<file path="config.mk">
export PLATFORM = asap7
export DESIGN_NAME = ssd1306_spi_receiver
export DESIGN_NICKNAME = d
export VERILOG_FILES = /design/src/rtl/ssd1306_pkg.sv /design/src/rtl/spi_byte_deserializer.sv /design/src/rtl/ssd1306_spi_receiver.sv
export SDC_FILE = /design/constraint.sdc
export NUM_CORES = 1
export LEC_CHECK = 0
export BUFFER_PORTS_ARGS = -buffer_cell BUFx2_ASAP7_75t_R
export CAP_MARGIN = 10
export CORE_MARGIN = 3
export CORE_UTILIZATION = 42
export CORNER = BC
export DETAILED_ROUTE_END_ITERATION = 8
export SYNTH_ARGS = -nofsm -noshare
export SYNTH_HDL_FRONTEND = slang
export SYNTH_HIERARCHICAL = 1
export SYNTH_MINIMUM_KEEP_SIZE = 0
export SYNTH_SLANG_ARGS = --single-unit
</file>
<file path="constraint.sdc">
# times in ps, capacitances in fF
create_clock -name clk_in -period 200 [get_ports clk_in]
set_input_delay 40 -clock clk_in [delete_from_list [all_inputs] [get_ports clk_in]]
set_output_delay 40 -clock clk_in [all_outputs]
set_load 1 [all_outputs]
</file>
<file path="src/rtl/ssd1306_pkg.sv">
// ssd1306_pkg: shared types and constants for the SSD1306 SPI receive model.
//   e_addr_mode    - GDDRAM addressing mode (HORIZ/VERT/PAGE)
//   CMD_*          - addressing command opcodes decoded by the receiver
//   cmd_arg_count  - number of argument bytes that follow a command opcode
package ssd1306_pkg;

  typedef enum logic [1:0] {
    HORIZ = 2'd0,
    VERT  = 2'd1,
    PAGE  = 2'd2
  } e_addr_mode;

  localparam logic [7:0] CMD_MODE       = 8'h20;
  localparam logic [7:0] CMD_COL_ADDR   = 8'h21;
  localparam logic [7:0] CMD_PAGE_ADDR  = 8'h22;
  localparam logic [7:0] CMD_PAGE_START = 8'hB0;

  // Argument bytes following each opcode; 0 for single-byte commands.
  function automatic logic [2:0] cmd_arg_count(input logic [7:0] cmd);
    logic [2:0] n;
    n = 3'd0;
    case (cmd)
      8'h20, 8'h81, 8'h8D, 8'hA8, 8'hD3, 8'hD5, 8'hD9, 8'hDA, 8'hDB: n = 3'd1;
      8'h21, 8'h22, 8'hA3:                                           n = 3'd2;
      8'h29, 8'h2A:                                                  n = 3'd5;
      8'h26, 8'h27:                                                  n = 3'd6;
      default:                                                       n = 3'd0;
    endcase
    return n;
  endfunction

endpackage

</file>
<file path="src/rtl/spi_byte_deserializer.sv">
// spi_byte_deserializer: oversampled SPI slave front end.
//   clk, rst         - oversampling clock, async active-high reset
//   spi_*            - raw link inputs (csn, clk, mosi, dc, rstn)
//   rx_byte, rx_dc   - last received byte and its dc value
//   rx_stb           - one-cycle pulse when rx_byte/rx_dc update
//   panel_rstn       - synchronised panel reset (active low)
//   frame_err        - sticky framing error (only with SSD1306_RX_ERR_EN)
module spi_byte_deserializer (
  input  logic       clk,
  input  logic       rst,
  input  logic       spi_csn,
  input  logic       spi_clk,
  input  logic       spi_mosi,
  input  logic       spi_dc,
  input  logic       spi_rstn,
  output logic [7:0] rx_byte,
  output logic       rx_dc,
  output logic       rx_stb,
`ifdef SSD1306_RX_ERR_EN
  output logic       frame_err,
`endif
  output logic       panel_rstn
);

  // Bit order in the synchroniser vectors: {rstn, dc, mosi, sclk, csn}.
  localparam logic [4:0] SyncRst = 5'b00001;

  logic [4:0] sync1_q, sync2_q;
  logic       sclk_prev_q;
  logic [2:0] bit_cnt_q;
  logic [6:0] shift_q;
  logic [7:0] rx_byte_q;
  logic       rx_dc_q, rx_stb_q;

  logic csn_s, sclk_s, mosi_s, dc_s, rstn_s, rise;

  assign csn_s  = sync2_q[0];
  assign sclk_s = sync2_q[1];
  assign mosi_s = sync2_q[2];
  assign dc_s   = sync2_q[3];
  assign rstn_s = sync2_q[4];
  assign rise   = sclk_s & ~sclk_prev_q;

  always_ff @(posedge clk or posedge rst) begin
    if (rst) begin
      sync1_q     <= SyncRst;
      sync2_q     <= SyncRst;
      sclk_prev_q <= 1'b0;
      bit_cnt_q   <= 3'd0;
      shift_q     <= 7'd0;
      rx_byte_q   <= 8'd0;
      rx_dc_q     <= 1'b0;
      rx_stb_q    <= 1'b0;
    end else begin
      sync1_q     <= {spi_rstn, spi_dc, spi_mosi, spi_clk, spi_csn};
      sync2_q     <= sync1_q;
      sclk_prev_q <= sclk_s;
      rx_stb_q    <= 1'b0;
      if (!rstn_s || csn_s) begin
        bit_cnt_q <= 3'd0;
      end else if (rise) begin
        shift_q <= {shift_q[5:0], mosi_s};
        if (bit_cnt_q == 3'd7) begin
          rx_byte_q <= {shift_q, mosi_s};
          rx_dc_q   <= dc_s;
          rx_stb_q  <= 1'b1;
          bit_cnt_q <= 3'd0;
        end else begin
          bit_cnt_q <= bit_cnt_q + 3'd1;
        end
      end
    end
  end

`ifdef SSD1306_RX_ERR_EN
  logic       csn_prev_q, err_q;
  logic [1:0] gap_q;

  // gap_q counts clk_in cycles since the last detected edge, saturating at 3.
  always_ff @(posedge clk or posedge rst) begin
    if (rst) begin
      csn_prev_q <= 1'b1;
      gap_q      <= 2'd3;
      err_q      <= 1'b0;
    end else begin
      csn_prev_q <= csn_s;
      if (rise)              gap_q <= 2'd0;
      else if (gap_q != 2'd3) gap_q <= gap_q + 2'd1;
      if ((csn_s && !csn_prev_q && bit_cnt_q != 3'd0) || (rise && gap_q == 2'd0)) begin
        err_q <= 1'b1;
      end
    end
  end

  assign frame_err = err_q;
`endif

  assign rx_byte    = rx_byte_q;
  assign rx_dc      = rx_dc_q;
  assign rx_stb     = rx_stb_q;
  assign panel_rstn = rstn_s;

endmodule

</file>
<file path="src/rtl/ssd1306_spi_receiver.sv">
// ssd1306_spi_receiver: display-side model of the SSD1306 4-wire SPI link.
// Deserialises bytes, decodes addressing commands and emits GDDRAM writes.
//   clk_in, reset_in           - oversampling clock, async active-high reset
//   spi_*_in                   - raw SPI link (csn, clk, mosi, dc, rstn)
//   byte_out/byte_is_data_out  - last received byte and its dc bit
//   byte_stb_out               - one-cycle pulse per received byte
//   gram_we_out/addr/data      - GDDRAM write port (addr = page*COLS + col)
//   frame_err_out              - sticky framing error, present only when
//                                SSD1306_RX_ERR_EN is defined
module ssd1306_spi_receiver
  import ssd1306_pkg::*;
#(
  parameter int unsigned COLS    = 128,
  parameter int unsigned PAGES   = 8,
  parameter int unsigned GRAM_AW = $clog2(COLS * PAGES)
) (
  input  logic               clk_in,
  input  logic               reset_in,
  input  logic               spi_csn_in,
  input  logic               spi_clk_in,
  input  logic               spi_mosi_in,
  input  logic               spi_dc_in,
  input  logic               spi_rstn_in,
  output logic [7:0]         byte_out,
  output logic               byte_is_data_out,
  output logic               byte_stb_out,
  output logic               gram_we_out,
  output logic [GRAM_AW-1:0] gram_addr_out,
`ifdef SSD1306_RX_ERR_EN
  output logic               frame_err_out,
`endif
  output logic [7:0]         gram_data_out
);

  localparam int unsigned CW = $clog2(COLS);
  localparam int unsigned PW = (PAGES > 1) ? $clog2(PAGES) : 1;

  typedef enum logic [0:0] {StIdle, StArgs} dec_state_e;

  logic [7:0] rx_byte;
  logic       rx_dc, rx_stb, panel_rstn;

  spi_byte_deserializer u_deser (
    .clk        (clk_in),
    .rst        (reset_in),
    .spi_csn    (spi_csn_in),
    .spi_clk    (spi_clk_in),
    .spi_mosi   (spi_mosi_in),
    .spi_dc     (spi_dc_in),
    .spi_rstn   (spi_rstn_in),
    .rx_byte    (rx_byte),
    .rx_dc      (rx_dc),
    .rx_stb     (rx_stb),
`ifdef SSD1306_RX_ERR_EN
    .frame_err  (frame_err_out),
`endif
    .panel_rstn (panel_rstn)
  );

  dec_state_e    state_q, state_d;
  logic [2:0]    args_left_q, args_left_d, arg_idx_q, arg_idx_d;
  logic [7:0]    cmd_q, cmd_d;
  e_addr_mode    mode_q, mode_d;
  logic [CW-1:0] col_q, col_d, col_start_q, col_start_d, col_end_q, col_end_d;
  logic [PW-1:0] page_q, page_d, page_start_q, page_start_d, page_end_q, page_end_d;
  logic          gram_we;
  logic [7:0]    col_ext;

  function automatic logic [CW-1:0] clip_col(input logic [7:0] v);
    return (int'(v) >= COLS) ? CW'(COLS - 1) : CW'(v);
  endfunction

  function automatic logic [PW-1:0] clip_page(input logic [7:0] v);
    return (int'(v) >= PAGES) ? PW'(PAGES - 1) : PW'(v);
  endfunction

  function automatic logic [CW-1:0] inc_col(input logic [CW-1:0] c);
    return (int'(c) >= COLS - 1) ? '0 : c + CW'(1);
  endfunction

  function automatic logic [PW-1:0] inc_page(input logic [PW-1:0] p);
    return (int'(p) >= PAGES - 1) ? '0 : p + PW'(1);
  endfunction

  always_comb begin
    state_d      = state_q;
    args_left_d  = args_left_q;
    arg_idx_d    = arg_idx_q;
    cmd_d        = cmd_q;
    mode_d       = mode_q;
    col_d        = col_q;
    col_start_d  = col_start_q;
    col_end_d    = col_end_q;
    page_d       = page_q;
    page_start_d = page_start_q;
    page_end_d   = page_end_q;
    gram_we      = 1'b0;
    col_ext      = 8'(col_q);

    if (rx_stb) begin
      if (rx_dc) begin
        // Data always lands in GDDRAM; it also abandons any pending arguments.
        gram_we = 1'b1;
        state_d = StIdle;
        unique case (mode_q)
          HORIZ: begin
            if (col_q == col_end_q) begin
              col_d  = col_start_q;
              page_d = (page_q == page_end_q) ? page_start_q : inc_page(page_q);
            end else begin
              col_d = inc_col(col_q);
            end
          end
          VERT: begin
            if (page_q == page_end_q) begin
              page_d = page_start_q;
              col_d  = (col_q == col_end_q) ? col_start_q : inc_col(col_q);
            end else begin
              page_d = inc_page(page_q);
            end
          end
          PAGE:    col_d = inc_col(col_q);
          default: ;
        endcase
      end else if (state_q == StArgs) begin
        args_left_d = args_left_q - 3'd1;
        arg_idx_d   = arg_idx_q + 3'd1;
        if (args_left_q == 3'd1) state_d = StIdle;
        case (cmd_q)
          CMD_MODE: if (rx_byte[1:0] != 2'd3) mode_d = e_addr_mode'(rx_byte[1:0]);
          CMD_COL_ADDR: begin
            if (arg_idx_q == 3'd0) begin
              col_start_d = clip_col(rx_byte);
              col_d       = clip_col(rx_byte);
            end else if (arg_idx_q == 3'd1) begin
              col_end_d = clip_col(rx_byte);
            end
          end
          CMD_PAGE_ADDR: begin
            if (arg_idx_q == 3'd0) begin
              page_start_d = clip_page(rx_byte);
              page_d       = clip_page(rx_byte);
            end else if (arg_idx_q == 3'd1) begin
              page_end_d = clip_page(rx_byte);
            end
          end
          default: ;
        endcase
      end else if (cmd_arg_count(rx_byte) != 3'd0) begin
        state_d     = StArgs;
        args_left_d = cmd_arg_count(rx_byte);
        arg_idx_d   = 3'd0;
        cmd_d       = rx_byte;
      end else if (rx_byte[7:4] == 4'h0) begin
        // Nibble writes build an 8-bit column that wraps modulo COLS.
        if (mode_q == PAGE) col_d = CW'(int'({col_ext[7:4], rx_byte[3:0]}) % COLS);
      end else if (rx_byte[7:4] == 4'h1) begin
        if (mode_q == PAGE) col_d = CW'(int'({rx_byte[3:0], col_ext[3:0]}) % COLS);
      end else if (rx_byte[7:4] == CMD_PAGE_START[7:4] && int'(rx_byte[3:0]) < PAGES) begin
        page_d = PW'(rx_byte[3:0]);
      end
    end

    // Panel reset holds the decoder at its reset state and blocks writes.
    if (!panel_rstn) begin
      state_d      = StIdle;
      args_left_d  = 3'd0;
      arg_idx_d    = 3'd0;
      cmd_d        = 8'd0;
      mode_d       = PAGE;
      col_d        = '0;
      col_start_d  = '0;
      col_end_d    = CW'(COLS - 1);
      page_d       = '0;
      page_start_d = '0;
      page_end_d   = PW'(PAGES - 1);
      gram_we      = 1'b0;
    end
  end

  always_ff @(posedge clk_in or posedge reset_in) begin
    if (reset_in) begin
      state_q      <= StIdle;
      args_left_q  <= 3'd0;
      arg_idx_q    <= 3'd0;
      cmd_q        <= 8'd0;
      mode_q       <= PAGE;
      col_q        <= '0;
      col_start_q  <= '0;
      col_end_q    <= CW'(COLS - 1);
      page_q       <= '0;
      page_start_q <= '0;
      page_end_q   <= PW'(PAGES - 1);
    end else begin
      state_q      <= state_d;
      args_left_q  <= args_left_d;
      arg_idx_q    <= arg_idx_d;
      cmd_q        <= cmd_d;
      mode_q       <= mode_d;
      col_q        <= col_d;
      col_start_q  <= col_start_d;
      col_end_q    <= col_end_d;
      page_q       <= page_d;
      page_start_q <= page_start_d;
      page_end_q   <= page_end_d;
    end
  end

  assign byte_out         = rx_byte;
  assign byte_is_data_out = rx_dc;
  assign byte_stb_out     = rx_stb;
  assign gram_we_out      = gram_we;
  assign gram_data_out    = rx_byte;
  assign gram_addr_out    = GRAM_AW'(page_q) * GRAM_AW'(COLS) + GRAM_AW'(col_q);

endmodule
</file>
==> results.md, run 1 <==
- The fraction of synthesized cell area taken by the top area cell type is 41.58%.
- The total negative slack is -320.4 ps.
- The starting density of the core is 43.24%.
- The startpoint class of the critical path is a register.
- The final worst-path cycle share is 108.8%.
- The delay contributed by the slowest stage of the critical path is 47 ps.
- The worst hold path was traced through 3 stages.
- The cell with the largest stage delay on the worst path is DFFASRHQNx1_ASAP7_75t_R.
- Summed over all layers, the global routing overflow is 0.
- The first-pass detailed-route iteration total is 4.
- The number of global-route vias before repair is 4949.
- The cell taking the most area after synthesis is DFFASRHQNx1_ASAP7_75t_R.
- The total vias in the final route is 5315.
- The worst-case IR drop observed on VDD is 0.004952 V.
- In this run the critical register-to-register path is captured at page_q[2].
- The number of antenna diodes in the final layout is 0.
- The signal on the critical path passes through INVx2 > BUFx6f > INVx4 > OR3x4 > OA222x2 > OA211x2 > AND3x1 > AOI21x1.
- The final reports fail on setup timing.
- The required time of the critical path is 235 ps.
- Counting along the longest clock path gives a buffer depth of 2.
- The kind of cell with the highest combined delay along the critical path is compound AO/OA/AOI/OAI gates.
- The TritonCTS clock tree is built.
- The total number of yosys warnings is 33.
- Sorting the synthesized cells by area gives the leading types as DFFASRHQNx1_ASAP7_75t_R 42%, OA21x2_ASAP7_75t_R 5.5%, INVx1_ASAP7_75t_R 4.1%.
- The count of cells along the worst register-to-register path is 8.
- The run finished, with violations left.
- The die height is ~19 um.
- The minimum setup slack among reg-to-reg paths is -18 ps.
- Counting flops with an async set or reset pin after synthesis yields a share of 100.0%.
- In the routed design, unresolved DRC markers number 0.
- The die span in x is 19.01 um.
- The critical path crosses 8 cells after its start point.
- The post-route antenna net violation count is 0.
- The number of buffers and inverters on the critical path is 3.
- In this run the worst path has a maximum fanout of 5.
- The layout overhead on the synthesized area is 29.69%.
- The final critical-path setup slack is -17.63 ps.
- The M4 routed wirelength is around 140 um.
- The average via count per standard cell is between 6 and 7.
- The total setup violations reported at the end of the flow is 36.
- The worst hold path begins at spi_rstn_in.
- The total wire length is 1638 um.
- The total of max-cap violations is 0.
- The total routing usage reported by global routing is 5.464%.
- The final number of hold-violating endpoints was 0.
- The pin count of the biggest net entering global routing is between 40 and 50.
- The top achievable clock speed is 4.595 GHz.
- Setup repair after global routing could not meet its margin everywhere.
- The worst hold path terminates at u_deser/sync1_q[4].
- The worst max-slew margin expressed relative to the limit is a little over three fifths.
- The area of the core is approximately 160 um2.
- The reg-to-reg startpoint is u_deser/sync2_q[4].
- The power per cell area is roughly 14000 nW/um2.
- In this run the cell area of the synthesized design comes to 71.11 um2.
- The dominant synthesized flop cell is DFFASRHQNx1_ASAP7_75t_R.
- The total of flip-flops plus latches after synthesis is 78.
- The register area share after synthesis is 41.58%.
- Clock-pin slew was measured on the worst setup and hold paths at between 15 and 20 ps.
- The synthesized netlist contains 48 unique library cells.
- The path class of the tightest hold or removal check is input port to register.
- The max-slew violation total from the final report is 0.
- The total number of clock tree sinks is 78.
- For this block, the initial DRC count from the detailed router was ~140.
- After legalization and detailed placement, the total HPWL measured 1277 um.
- The share of final-layout standard cells stronger than drive strength 1 is 46.20%.
- The worst-margin pin slew is between 100 and 150 ps.
- The detailed-routing wirelength on M2 is 599 um.
- Synthesis produced 505 cells.
- CTS built an H-tree with a depth of 3.
- The clock reaches the later pin of the worst-skew pair after 48 ps.
- The number of primary I/O pins is 36.
- The routed length per placed instance is 2.005 um.
- The global placer's final weighted congestion is 0.5744.
- The first global-routing pass estimated 2587 um of wire.
- The sort of element at the end of the critical path is a register.
- The final core utilization is between 50 and 60%.
- The final layout contains around 730 nets.
- In this run the tool buffered the top-level ports with 35 buffer cells.
- The critical path start-end classification is register to register.
- Counting the buffers created by CTS gives 9.
- The row count is 47.
- In this run the static leakage power is between 50 and 60 nW.
- The minimum clock period after layout is ~220 ps.
- At the worst endpoint, the arrival time is 252 ps.
- The sum of M3 wire segment lengths after detailed routing is 866 um.
- The worst clock skew on the final layout is roughly 3.3 ps.
- The average instance area after synthesis is 0.1408 um2.
- The die covers between 300 and 400 um2.
- The root buffer cell is BUFx4_ASAP7_75t_R.
[routing by layer]
layer  up-vias  global-route usage, %  part of all wire (%)
M7           -                      0                     0
M6           0                      0                     0
M5           0                  1.182                   2.0
M4          35                  1.914                   8.5
M3         234                  11.90                    53
M2        2976                  11.31                    37
M1        2070                      -                     -
[worst max path at each step]
stage / endpoint / slack (ps) / start
finish: page_q[2] / -18 / u_deser/sync2_q[4]
CTS: cmd_q[7] / -18 / u_deser/rx_byte[7]
detailed placement: cmd_q[1] / -15 / u_deser/rx_byte[1]
global route: page_q[2] / -23 / u_deser/sync2_q[4]
global placement: cmd_q[2] / -12 / u_deser/rx_byte[1]
floorplan: cmd_q[1] / -12 / u_deser/rx_byte[0]
[state kept, by name, summed over array words and instances, names as in the netlist]
name and count:
col_q 7, state_q 1, u_deser/rx_byte 8, u_deser/sync1_q 5, u_deser/rx_dc 1, page_q 3, col_start_q 7, page_end_q 3
col_end_q 7, u_deser/rx_stb 1, u_deser/sync2_q 5, u_deser/bit_cnt_q 3, cmd_q 8, args_left_q 3, arg_idx_q 3, u_deser/shift_q 7
page_start_q 3, u_deser/sclk_prev_q 1, mode_q 2
[logic make-up after synthesis]
family / Yosys count / share of synthesized area, %
buffers and inverters: 105 / 9.535
and+or+nand+nor: 159 / 21.26
other: 2 / 0.1230
AOI/OAI and AO/OA: 139 / 22.55
xor gates and xnor gates: 21 / 4.757
adders and majority gates: 1 / 0.1845
DFF: 78 / 41.58
[cells in the final DEF (no fill, tap or decap), types with 21 or more instances in the layout]
master	count
DFFASRHQNx1_ASAP7_75t_R	78
BUFx6f_ASAP7_75t_R	21
AND2x2_ASAP7_75t_R	24
BUFx3_ASAP7_75t_R	94
OA21x2_ASAP7_75t_R	38
INVx1_ASAP7_75t_R	53
NAND2x1_ASAP7_75t_R	29
BUFx2_ASAP7_75t_R	44
TIEHIx1_ASAP7_75t_R	78
AO21x1_ASAP7_75t_R	29
[per-stage QoR]
| step | setup slack [ps] | hold WS, ps | area [um2] | cells | power, mW |
|---|---|---|---|---|---|
| 2_1_floorplan | -11.53 | 30.03 | 75.47 | 581 | 0.7646 |
| 3_3_place_gp | -11.96 | 30.98 | 84.62 | 762 | 0.8372 |
| 3_5_place_dp | -14.85 | 31.31 | 84.62 | 762 | 0.8403 |
| 4_1_cts | -18.11 | 0.2598 | 89.16 | 798 | 1.265 |
| 5_1_grt | -23.04 | 9.779 | 92.22 | 817 | 1.313 |
| 6_report | -17.63 | 12.64 | 92.22 | 817 | 1.269 |
[final cells by class]
class	instances	area [um2]
Fill cell	886	72.24
Tie cell	78	3.412
Clock inverter	3	0.4957
Inverter	69	3.324
Timing Repair Buffer	161	15.06
Sequential cell	78	29.57
Clock buffer	13	1.575
Multi-Input combinational cell	321	36.04
Tap cell	94	2.741
[power breakdown]
part / internal [mW] / switching (mW) / total, mW
clock network: 0.203 / 0.215 / 0.418
registers: 0.493 / 0.0457 / 0.539
logic: 0.172 / 0.140 / 0.312
[repair_timing]
item | 4_1_cts | 5_1_grt
setup endpoints to repair | 40 | 38
hold endpoints to repair | 5 | 3
gates cloned | 1 | 0
gates resized for setup | 18 | 26
pin swaps | 26 | 39
setup buffers | 9 | 18
hold buffers | 10 | 1
[cells in the mapped netlist, drive strengths merged (11+ instances only)]
library cell,number
AND3,21
AOI21,18
BUF,36
AND4,14
DFFASRHQN,78
XNOR2,18
INV,69
OA21,38
AND2,26
AO21,32
NAND2,36
OR3,22
AO22,11
[worst min-delay path, cell delays in order]
cell and delay (ps):
BUFx2_ASAP7_75t_R 10, BUFx2_ASAP7_75t_R 12, BUFx2_ASAP7_75t_R 12
(Power assumes the default switching activity.)
==> run 2, diff against run 1 <==
--- a/config.mk
+++ b/config.mk
@@ -11,8 +11,7 @@
 export CORE_UTILIZATION = 42
 export CORNER = BC
 export DETAILED_ROUTE_END_ITERATION = 8
+export RECOVER_POWER = 25
 export SYNTH_ARGS = -nofsm -noshare
 export SYNTH_HDL_FRONTEND = slang
-export SYNTH_HIERARCHICAL = 1
-export SYNTH_MINIMUM_KEEP_SIZE = 0
 export SYNTH_SLANG_ARGS = --single-unit
==> results.md, run 2 <==
- The most common cell after layout, fill and taps aside is BUFx3_ASAP7_75t_R (unchanged).
- The final critical-path setup slack is -32.77 ps (was -17.63 ps).
- The pin count of the biggest net entering global routing is 32 (was 48).
- The number of nets in the layout was 693 (was 725).
- The average instance area after synthesis is 0.1439 um2 (was 0.1408 um2).
- Violations in the final reports: setup timing (unchanged).
- Commonest non-fill, non-tap cells in the layout: 106 x BUFx3_ASAP7_75t_R, 78 x DFFASRHQNx1_ASAP7_75t_R, 78 x TIEHIx1_ASAP7_75t_R, 40 x OA21x2_ASAP7_75t_R, 39 x BUFx2_ASAP7_75t_R (was 94 x BUFx3_ASAP7_75t_R, 78 x DFFASRHQNx1_ASAP7_75t_R, 78 x TIEHIx1_ASAP7_75t_R, 53 x INVx1_ASAP7_75t_R, 44 x BUFx2_ASAP7_75t_R).
- The starting density of the core came to 43.76% (was 43.24%).
- The power per cell area was 13560 nW/um2 (was 13760 nW/um2).
- The total number of H-tree levels is 3 (unchanged).
- The startpoint class of the critical path is a register (unchanged).
- The total of flip-flops plus latches after synthesis is 78 (unchanged).
- The area of the core is 152.9 um2 (was 164.5 um2).
- The footprint of the flip-flops and latches is 29.57 um2 (unchanged).
- The number of port buffers was 35 (unchanged).
- The cell taking the most area after synthesis is DFFASRHQNx1_ASAP7_75t_R (unchanged).
- The worst clock skew on the final layout was 3.993 ps (was 3.300 ps).
- The worst-margin pin slew is 108.7 ps (was 120.2 ps).
- Outcome: complete, but fails checks (unchanged).
- RSZ-0062 raised after global routing: true (unchanged).
- The number of global-route vias before repair came to 4824 (was 4949).
- The final HPWL from detailed placement was 1188 um (was 1277 um).
- The total wire length was 1522 um (was 1638 um).
- The top achievable clock speed is 4.296 GHz (was 4.595 GHz).
- The sort of element at the end of the critical path is a register (unchanged).
- The clock insertion delay at the later pin of the skew report is 48 ps (about the same).
- The global route total overflow came to 0 (unchanged).
- The DRC violations left came to 0 (unchanged).
- The total vias in the final route is 5055 (was 5315).
- The final number of hold-violating endpoints is 0 (unchanged).
- The largest buffer count on any clock path is 2 (unchanged).
- Commonest cells in the netlist: 78 x DFFASRHQNx1_ASAP7_75t_R, 40 x INVx1_ASAP7_75t_R, 40 x OA21x2_ASAP7_75t_R, 32 x AND3x1_ASAP7_75t_R, 32 x AOI21x1_ASAP7_75t_R (was 78 x DFFASRHQNx1_ASAP7_75t_R, 67 x INVx1_ASAP7_75t_R, 38 x OA21x2_ASAP7_75t_R, 33 x NAND2x1_ASAP7_75t_R, 32 x AO21x1_ASAP7_75t_R).
- The max-slew violation total from the final report came to 0 (unchanged).
- The net load switching power is 0.3827 mW (was 0.4002 mW).
- The die height came to 18.62 um (was 19.01 um).
- The worst-case vdd ir drop was 0.003638 V (was 0.004952 V).
- The number of primary I/O pins was 36 (unchanged).
- The row count is 45 (was 47).
- The dominant synthesized flop cell was DFFASRHQNx1_ASAP7_75t_R (unchanged).
- The required time of the critical path was 234 ps (was 235 ps).
- The reported leakage power is 53.97 nW (was 57.19 nW).
- The synthesized cell area is 66.89 um2 (was 71.11 um2).
- The total negative slack is -619.4 ps (was -320.4 ps).
- The fraction of registers with async set or reset after synthesis is 100.0% (unchanged).
- The floorplan die area came to 346.7 um2 (was 361.4 um2).
- The cell internal power dissipation came to 0.8095 mW (was 0.8682 mW).
- The number of cells produced by synthesis came to 465 (was 505).
- The total number of yosys warnings was 1 (was 33).
- The clock-pin slew on the worst setup and hold paths was 19 ps (about the same).
- The most repeated cell in the gate-level netlist after synthesis is DFFASRHQNx1_ASAP7_75t_R (unchanged).
- The post-route antenna net violation count came to 0 (unchanged).
- The biggest fanout along the worst timing path is 6 (was 5).
- The worst hold margin is 12.46 ps (was 12.64 ps).
- The total of max-cap violations was 0 (unchanged).
- The total design power is 1.192 mW (was 1.269 mW).
- The total setup violations reported at the end of the flow is 34 (was 36).
- The share of final-layout standard cells stronger than drive strength 1 is 43.48% (was 46.20%).
- The first-pass detailed-route iteration total was 2 (was 4).
- The placement-stage worst setup slack was -39.53 ps (was -14.85 ps).
- The first-iteration detailed-routing DRC count is 119 (was 135).
- The kind of path behind the tightest hold check is input port to register (unchanged).
- The final worst-path cycle share is 116.4% (was 108.8%).
- The switching share of power is 32.10% (was 31.55%).
- The count of unique library cells instantiated by Yosys is 39 (was 48).
- The worst endpoint data arrival time is 267 ps (was 252 ps).
- The worst max-slew margin expressed relative to the limit is 66.05% (was 62.45%).
- The total number of clock tree sinks is 78 (unchanged).
- The total CTS buffers came to 9 (unchanged).
- The portion of total power attributed to the clock network is 32.4% (was 32.9%).
- The routed length per placed instance is 1.951 um (was 2.005 um).
- The layout overhead on the synthesized area came to 31.47% (was 29.69%).
- The total routing usage reported by global routing is 5.444% (was 5.464%).
- The number of antenna repair diodes came to 0 (unchanged).
- The wire length of the first global-routing pass came to 2447 um (was 2587 um).
- The average via count per standard cell was 6.481 (was 6.506).
- The minimum clock period after layout is 232.8 ps (was 217.6 ps).
- The register area share after synthesis came to 44.20% (was 41.58%).
- The TritonCTS clock tree is built (unchanged).
- The die span in x is 18.62 um (was 19.01 um).
- The root buffer cell was BUFx4_ASAP7_75t_R (unchanged).
- The critical path start-end classification is register to register (unchanged).
- Most area-consuming cells after synthesis: DFFASRHQNx1_ASAP7_75t_R 44%, OA21x2_ASAP7_75t_R 6.1%, AOI21x1_ASAP7_75t_R 5.6% (was DFFASRHQNx1_ASAP7_75t_R 42%, OA21x2_ASAP7_75t_R 5.5%, INVx1_ASAP7_75t_R 4.1%).
- The relative contribution of combinational cells to total power came to 25.6% (was 24.6%).
- The fill cell instance count of the final layout came to 778 (was 886).
- The power share of the sequential group came to 42.1% (was 42.5%).
- The global placer's final weighted congestion came to 0.5547 (was 0.5744).
- The multi-input combinational cell area came to 33.46 um2 (was 36.04 um2).
- The fraction of synthesized cell area taken by the top area cell type is 44.20% (was 41.58%).
## run 2: cell type report
type,instances,share of cell area [%]
multi-input cells,309,38.05
flip-flops and latches,78,33.62
repair buffers,166,17.22
tie cells,78,3.879
well taps,90,2.984
inverters,44,2.354
clock buffers,12,1.641
clock inverters,3,0.2487
## run 2: final timing paths
| path | start | endpoint | depth (start not counted) | slack [ps] |
|---|---|---|---|---|
| min in group asynchronous | reset_in | col_start_q[1] | 3 | 14 |
| hold reg to reg | u_deser.sync1_q[0] | u_deser.sync2_q[0] | 1 | 31 |
| setup / recovery | u_deser.rx_byte[1] | args_left_q[2] | 9 | -33 |
| setup reg to reg | u_deser.rx_byte[1] | args_left_q[2] | 9 | -33 |
| max in group asynchronous | reset_in | u_deser.sync2_q[0] | 4 | 82 |
| hold / removal | spi_csn_in | u_deser.sync1_q[0] | 3 | 12 |
## run 2: worst max-delay path, cell delays in order, from the launching register on
cell and delay (ps):
DFFASRHQNx1_ASAP7_75t_R 57, BUFx3_ASAP7_75t_R 21, INVx2_ASAP7_75t_R 6, OR5x1_ASAP7_75t_R 30, AO21x1_ASAP7_75t_R 20, NAND2x1_ASAP7_75t_R 12, OA31x2_ASAP7_75t_R 31, BUFx6f_ASAP7_75t_R 17
NOR2x2_ASAP7_75t_R 10, OAI21x1_ASAP7_75t_R 12
## run 2: power by group through the flow
stage / clock network (mW) / logic, mW / registers, mW
floorplan: 0 / 0.210 / 0.517
global route: 0.407 / 0.320 / 0.505
finish: 0.386 / 0.305 / 0.502
detailed placement: 0 / 0.291 / 0.514
CTS: 0.390 / 0.306 / 0.502
global placement: 0 / 0.289 / 0.513
## run 2: what timing repair did
item	in CTS	in global routing
hold endpoints to repair	12	1
gates cloned	1	0
pin swaps	27	12
hold buffers	10	1
setup buffers	16	8
endpoints found under the setup margin	36	42
gates resized for setup	33	17
## run 2: cells by family (layout without fill, tap and decap cells)
kind of cell	count (synthesis)	count (layout)	synth area share, %
AND/OR/NAND/NOR	146	147	19.92
AO/OA/AOI/OAI	142	142	23.67
flip-flops	78	78	44.20
adder cells (fa/ha/maj)	1	1	0.1962
buffers and inverters	78	225	7.345
XOR/XNOR	19	19	4.599
other	1	78	0.06539
## run 2: layer usage
metal	vias to the layer above	track usage (%)	wire, um
M7	-	0	0
M6	0	0	0
M4	29	2.040	145
M1	1942	-	-
M3	258	11.29	784
M2	2826	11.65	558
M5	0	1.385	33
## run 2: through the flow
| stage | utilization (%) | instance area, um2 | instances |
|---|---|---|---|
| final | 57.53 | 87.95 | 780 |
| after detailed placement | 53.54 | 81.85 | 732 |
| after floorplan | - | 70.57 | 542 |
| after global placement | 53.54 | 81.85 | 732 |
| after global routing | 57.53 | 87.95 | 780 |
| after CTS | 56.92 | 87.01 | 774 |
==> run 3, diff against run 2 <==
--- a/config.mk
+++ b/config.mk
@@ -11,6 +11,7 @@
 export CORE_UTILIZATION = 42
 export CORNER = BC
 export DETAILED_ROUTE_END_ITERATION = 8
+export PLACE_DENSITY = 0.67
 export RECOVER_POWER = 25
 export SYNTH_ARGS = -nofsm -noshare
 export SYNTH_HDL_FRONTEND = slang
==> results.md, run 3 (synthesis results as in run 2) <==
- The total of max-cap violations is 0 (unchanged).
- The delay contributed by the slowest stage of the critical path is 53 ps (was 57 ps).
- The launching element of the worst setup path is u_deser.rx_byte[1] (unchanged).
- The first-pass detailed-route iteration total came to 4 (was 2).
- The number of port buffers came to 35 (unchanged).
- The power share of the sequential group is 41.9% (was 42.1%).
- The number of global-route vias before repair was 4739 (was 4824).
- The final number of hold-violating endpoints is 0 (unchanged).
- The number of antenna repair diodes was 0 (unchanged).
- The total CTS buffers is 9 (unchanged).
- The footprint of the flip-flops and latches is 29.57 um2 (unchanged).
- The cell type group with the largest total delay on the critical path was compound AO/OA/AOI/OAI gates (unchanged).
- The floorplan die area was 346.7 um2 (unchanged).
- The number of buffers and inverters on the critical path is 2 (was 3).
- The kind of path behind the tightest hold check was input port to register (unchanged).
- The reg-to-reg startpoint is u_deser.rx_byte[1] (unchanged).
- The biggest fanout along the worst timing path is 8 (was 6).
- The total number of clock tree sinks is 78 (unchanged).
- The DRC violations left is 0 (unchanged).
- The worst max-slew margin expressed relative to the limit is 60.66% (was 66.05%).
- The standard cell area after detailed placement is 81.97 um2 (was 81.85 um2).
- The multi-input combinational cell area is 33.42 um2 (was 33.46 um2).
- The share of final-layout standard cells stronger than drive strength 1 was 43.79% (was 43.48%).
- The final instance area is 88.14 um2 (was 87.95 um2).
- The global placer's final weighted congestion was 0.5451 (was 0.5547).
- The average via count per standard cell is 6.487 (was 6.481).
- The global route total overflow is 0 (unchanged).
- The cell internal power dissipation is 0.8302 mW (was 0.8095 mW).
- Chain of cells forming the critical path: BUFx3 > MAJx2 > NOR2x1 > OA211x2 > OR2x2 > OA31x2 > AO21x1 > BUFx6f > OAI22x1 (was BUFx3 > INVx2 > OR5x1 > AO21x1 > NAND2x1 > OA31x2 > BUFx6f > NOR2x2 > OAI21x1).
- The final worst-path cycle share is 115.2% (was 116.4%).
- The total setup violations reported at the end of the flow came to 31 (was 34).
- The top achievable clock speed is 4.340 GHz (was 4.296 GHz).
- Violations in the final reports: setup timing (unchanged).
- The worst-case vdd ir drop came to 0.004600 V (was 0.003638 V).
- The starting density of the core is 43.76% (unchanged).
- The area of the core came to 152.9 um2 (unchanged).
- The total negative slack is -571.0 ps (was -619.4 ps).
- The startpoint class of the critical path is a register (unchanged).
- The power per cell area is 13640 nW/um2 (was 13560 nW/um2).
- The total design power is 1.202 mW (was 1.192 mW).
- The sort of element at the end of the critical path is a register (unchanged).
- The max-slew violation total from the final report was 0 (unchanged).
- The worst clock skew on the final layout is 3.453 ps (was 3.993 ps).
- The net load switching power came to 0.3718 mW (was 0.3827 mW).
- The portion of total power attributed to the clock network is 33.1% (was 32.4%).
- The number of primary I/O pins came to 36 (unchanged).
- The clock insertion delay at the later pin of the skew report is 48 ps (about the same).
- The clock-pin slew on the worst setup and hold paths is 17 ps (was 19 ps).
- Outcome: complete, but fails checks (unchanged).
- The final HPWL from detailed placement is 1183 um (was 1188 um).
- The total vias in the final route is 5073 (was 5055).
- The wire length of the first global-routing pass is 2424 um (was 2447 um).
- The cell with the largest stage delay on the worst path is DFFASRHQNx1_ASAP7_75t_R (unchanged).
- The post-route antenna net violation count was 0 (unchanged).
- The routed length per placed instance is 1.995 um (was 1.951 um).
- The fill cell instance count of the final layout is 770 (was 778).
- The startpoint of the lowest-slack hold path is spi_mosi_in (was spi_csn_in).
- The most common cell after layout, fill and taps aside was BUFx3_ASAP7_75t_R (unchanged).
- The die height is 18.62 um (unchanged).
- The pin count of the biggest net entering global routing is 25 (was 32).
- The final critical-path setup slack was -30.43 ps (was -32.77 ps).
- The first-iteration detailed-routing DRC count is 110 (was 119).
- The TritonCTS clock tree is built (unchanged).
- The largest buffer count on any clock path came to 2 (unchanged).
- The worst-margin pin slew is 125.9 ps (was 108.7 ps).
- The total number of H-tree levels is 3 (unchanged).
- RSZ-0062 raised after global routing: true (unchanged).
- The reported leakage power is 54.44 nW (was 53.97 nW).
- The layout overhead on the synthesized area came to 31.76% (was 31.47%).
- The required time of the critical path came to 234 ps (about the same).
- The final instance count without filler cells is 782 (was 780).
- Commonest non-fill, non-tap cells in the layout: 109 x BUFx3_ASAP7_75t_R, 78 x DFFASRHQNx1_ASAP7_75t_R, 78 x TIEHIx1_ASAP7_75t_R, 41 x OA21x2_ASAP7_75t_R, 40 x BUFx2_ASAP7_75t_R (was 106 x BUFx3_ASAP7_75t_R, 78 x DFFASRHQNx1_ASAP7_75t_R, 78 x TIEHIx1_ASAP7_75t_R, 40 x OA21x2_ASAP7_75t_R, 39 x BUFx2_ASAP7_75t_R).
- The total routing usage reported by global routing is 5.447% (was 5.444%).
- The number of cells after detailed placement is 736 (was 732).
- The total wire length is 1560 um (was 1522 um).
- The worst endpoint data arrival time is 264 ps (was 267 ps).
- The die span in x is 18.62 um (unchanged).
- The number of nets in the layout came to 695 (was 693).
- The minimum clock period after layout came to 230.4 ps (was 232.8 ps).
- The row count came to 45 (unchanged).
- The root buffer cell is BUFx4_ASAP7_75t_R (unchanged).
- The critical path start-end classification is register to register (unchanged).
- The relative contribution of combinational cells to total power is 25.1% (was 25.6%).
- The switching share of power is 30.93% (was 32.10%).
==> run 3: tightest hold or removal path: cells and delay by family <==
family,cells,cell delay [ps]
buf+inv,3,34
==> run 3: power groups by stage <==
stage | Sequential, mW | Clock (mW) | Combinational (mW)
detailed placement | 0.515 | 0 | 0.291
global placement | 0.514 | 0 | 0.288
global route | 0.506 | 0.419 | 0.316
floorplan | 0.517 | 0 | 0.210
finish | 0.503 | 0.398 | 0.301
CTS | 0.504 | 0.403 | 0.300
==> run 3: final timing paths <==
kind	endpoint	slack, ps	cells past startpoint
worst max-delay path	cmd_q[6]	-30	9
worst min-delay path	u_deser.sync1_q[2]	13	3
worst max register to register	cmd_q[6]	-30	9
worst min register to register	u_deser.sync2_q[2]	31	1
max in group asynchronous	page_end_q[2]	95	3
min in group asynchronous	page_start_q[2]	20	2
==> run 3: metrics by stage <==
stage / util (%) / setup slack [ps] / hold slack, ps
after floorplan: - / -38.09 / 30.03
after global placement: 53.62 / -27.16 / 31.00
after detailed placement: 53.62 / -30.55 / 31.23
after CTS: 56.69 / -30.10 / 2.953
after global routing: 57.65 / -36.83 / 10.30
final: 57.65 / -30.43 / 13.14
==> run 3: metal layers <==
layer	global-route usage, %	vias to the layer above	routed length [um]
M1	-	1950	-
M2	11.32	2807	546
M3	11.31	291	799
M4	2.479	25	189
M5	1.304	0	25
M6	0	0	0
M7	0	-	0
==> run 3: final cells by class <==
class                      instances  share of cell area, %
tie                               78                  3.871
tap                               90                  2.978
timing repair buffer             167                  17.42
clock buffer                      15                  1.952
inverter                          44                  2.316
multi-input combinational        310                  37.92
sequential                        78                  33.55
==> run 3: what timing repair did <==
| action | 4_1_cts | 5_1_grt |
|---|---|---|
| hold endpoints to repair | 5 | 0 |
| pin swaps | 28 | 23 |
| gates resized for setup | 30 | 26 |
| hold buffers | 10 | 0 |
| setup buffers | 14 | 8 |
| cloned | 1 | 1 |
| setup endpoints to repair | 34 | 55 |
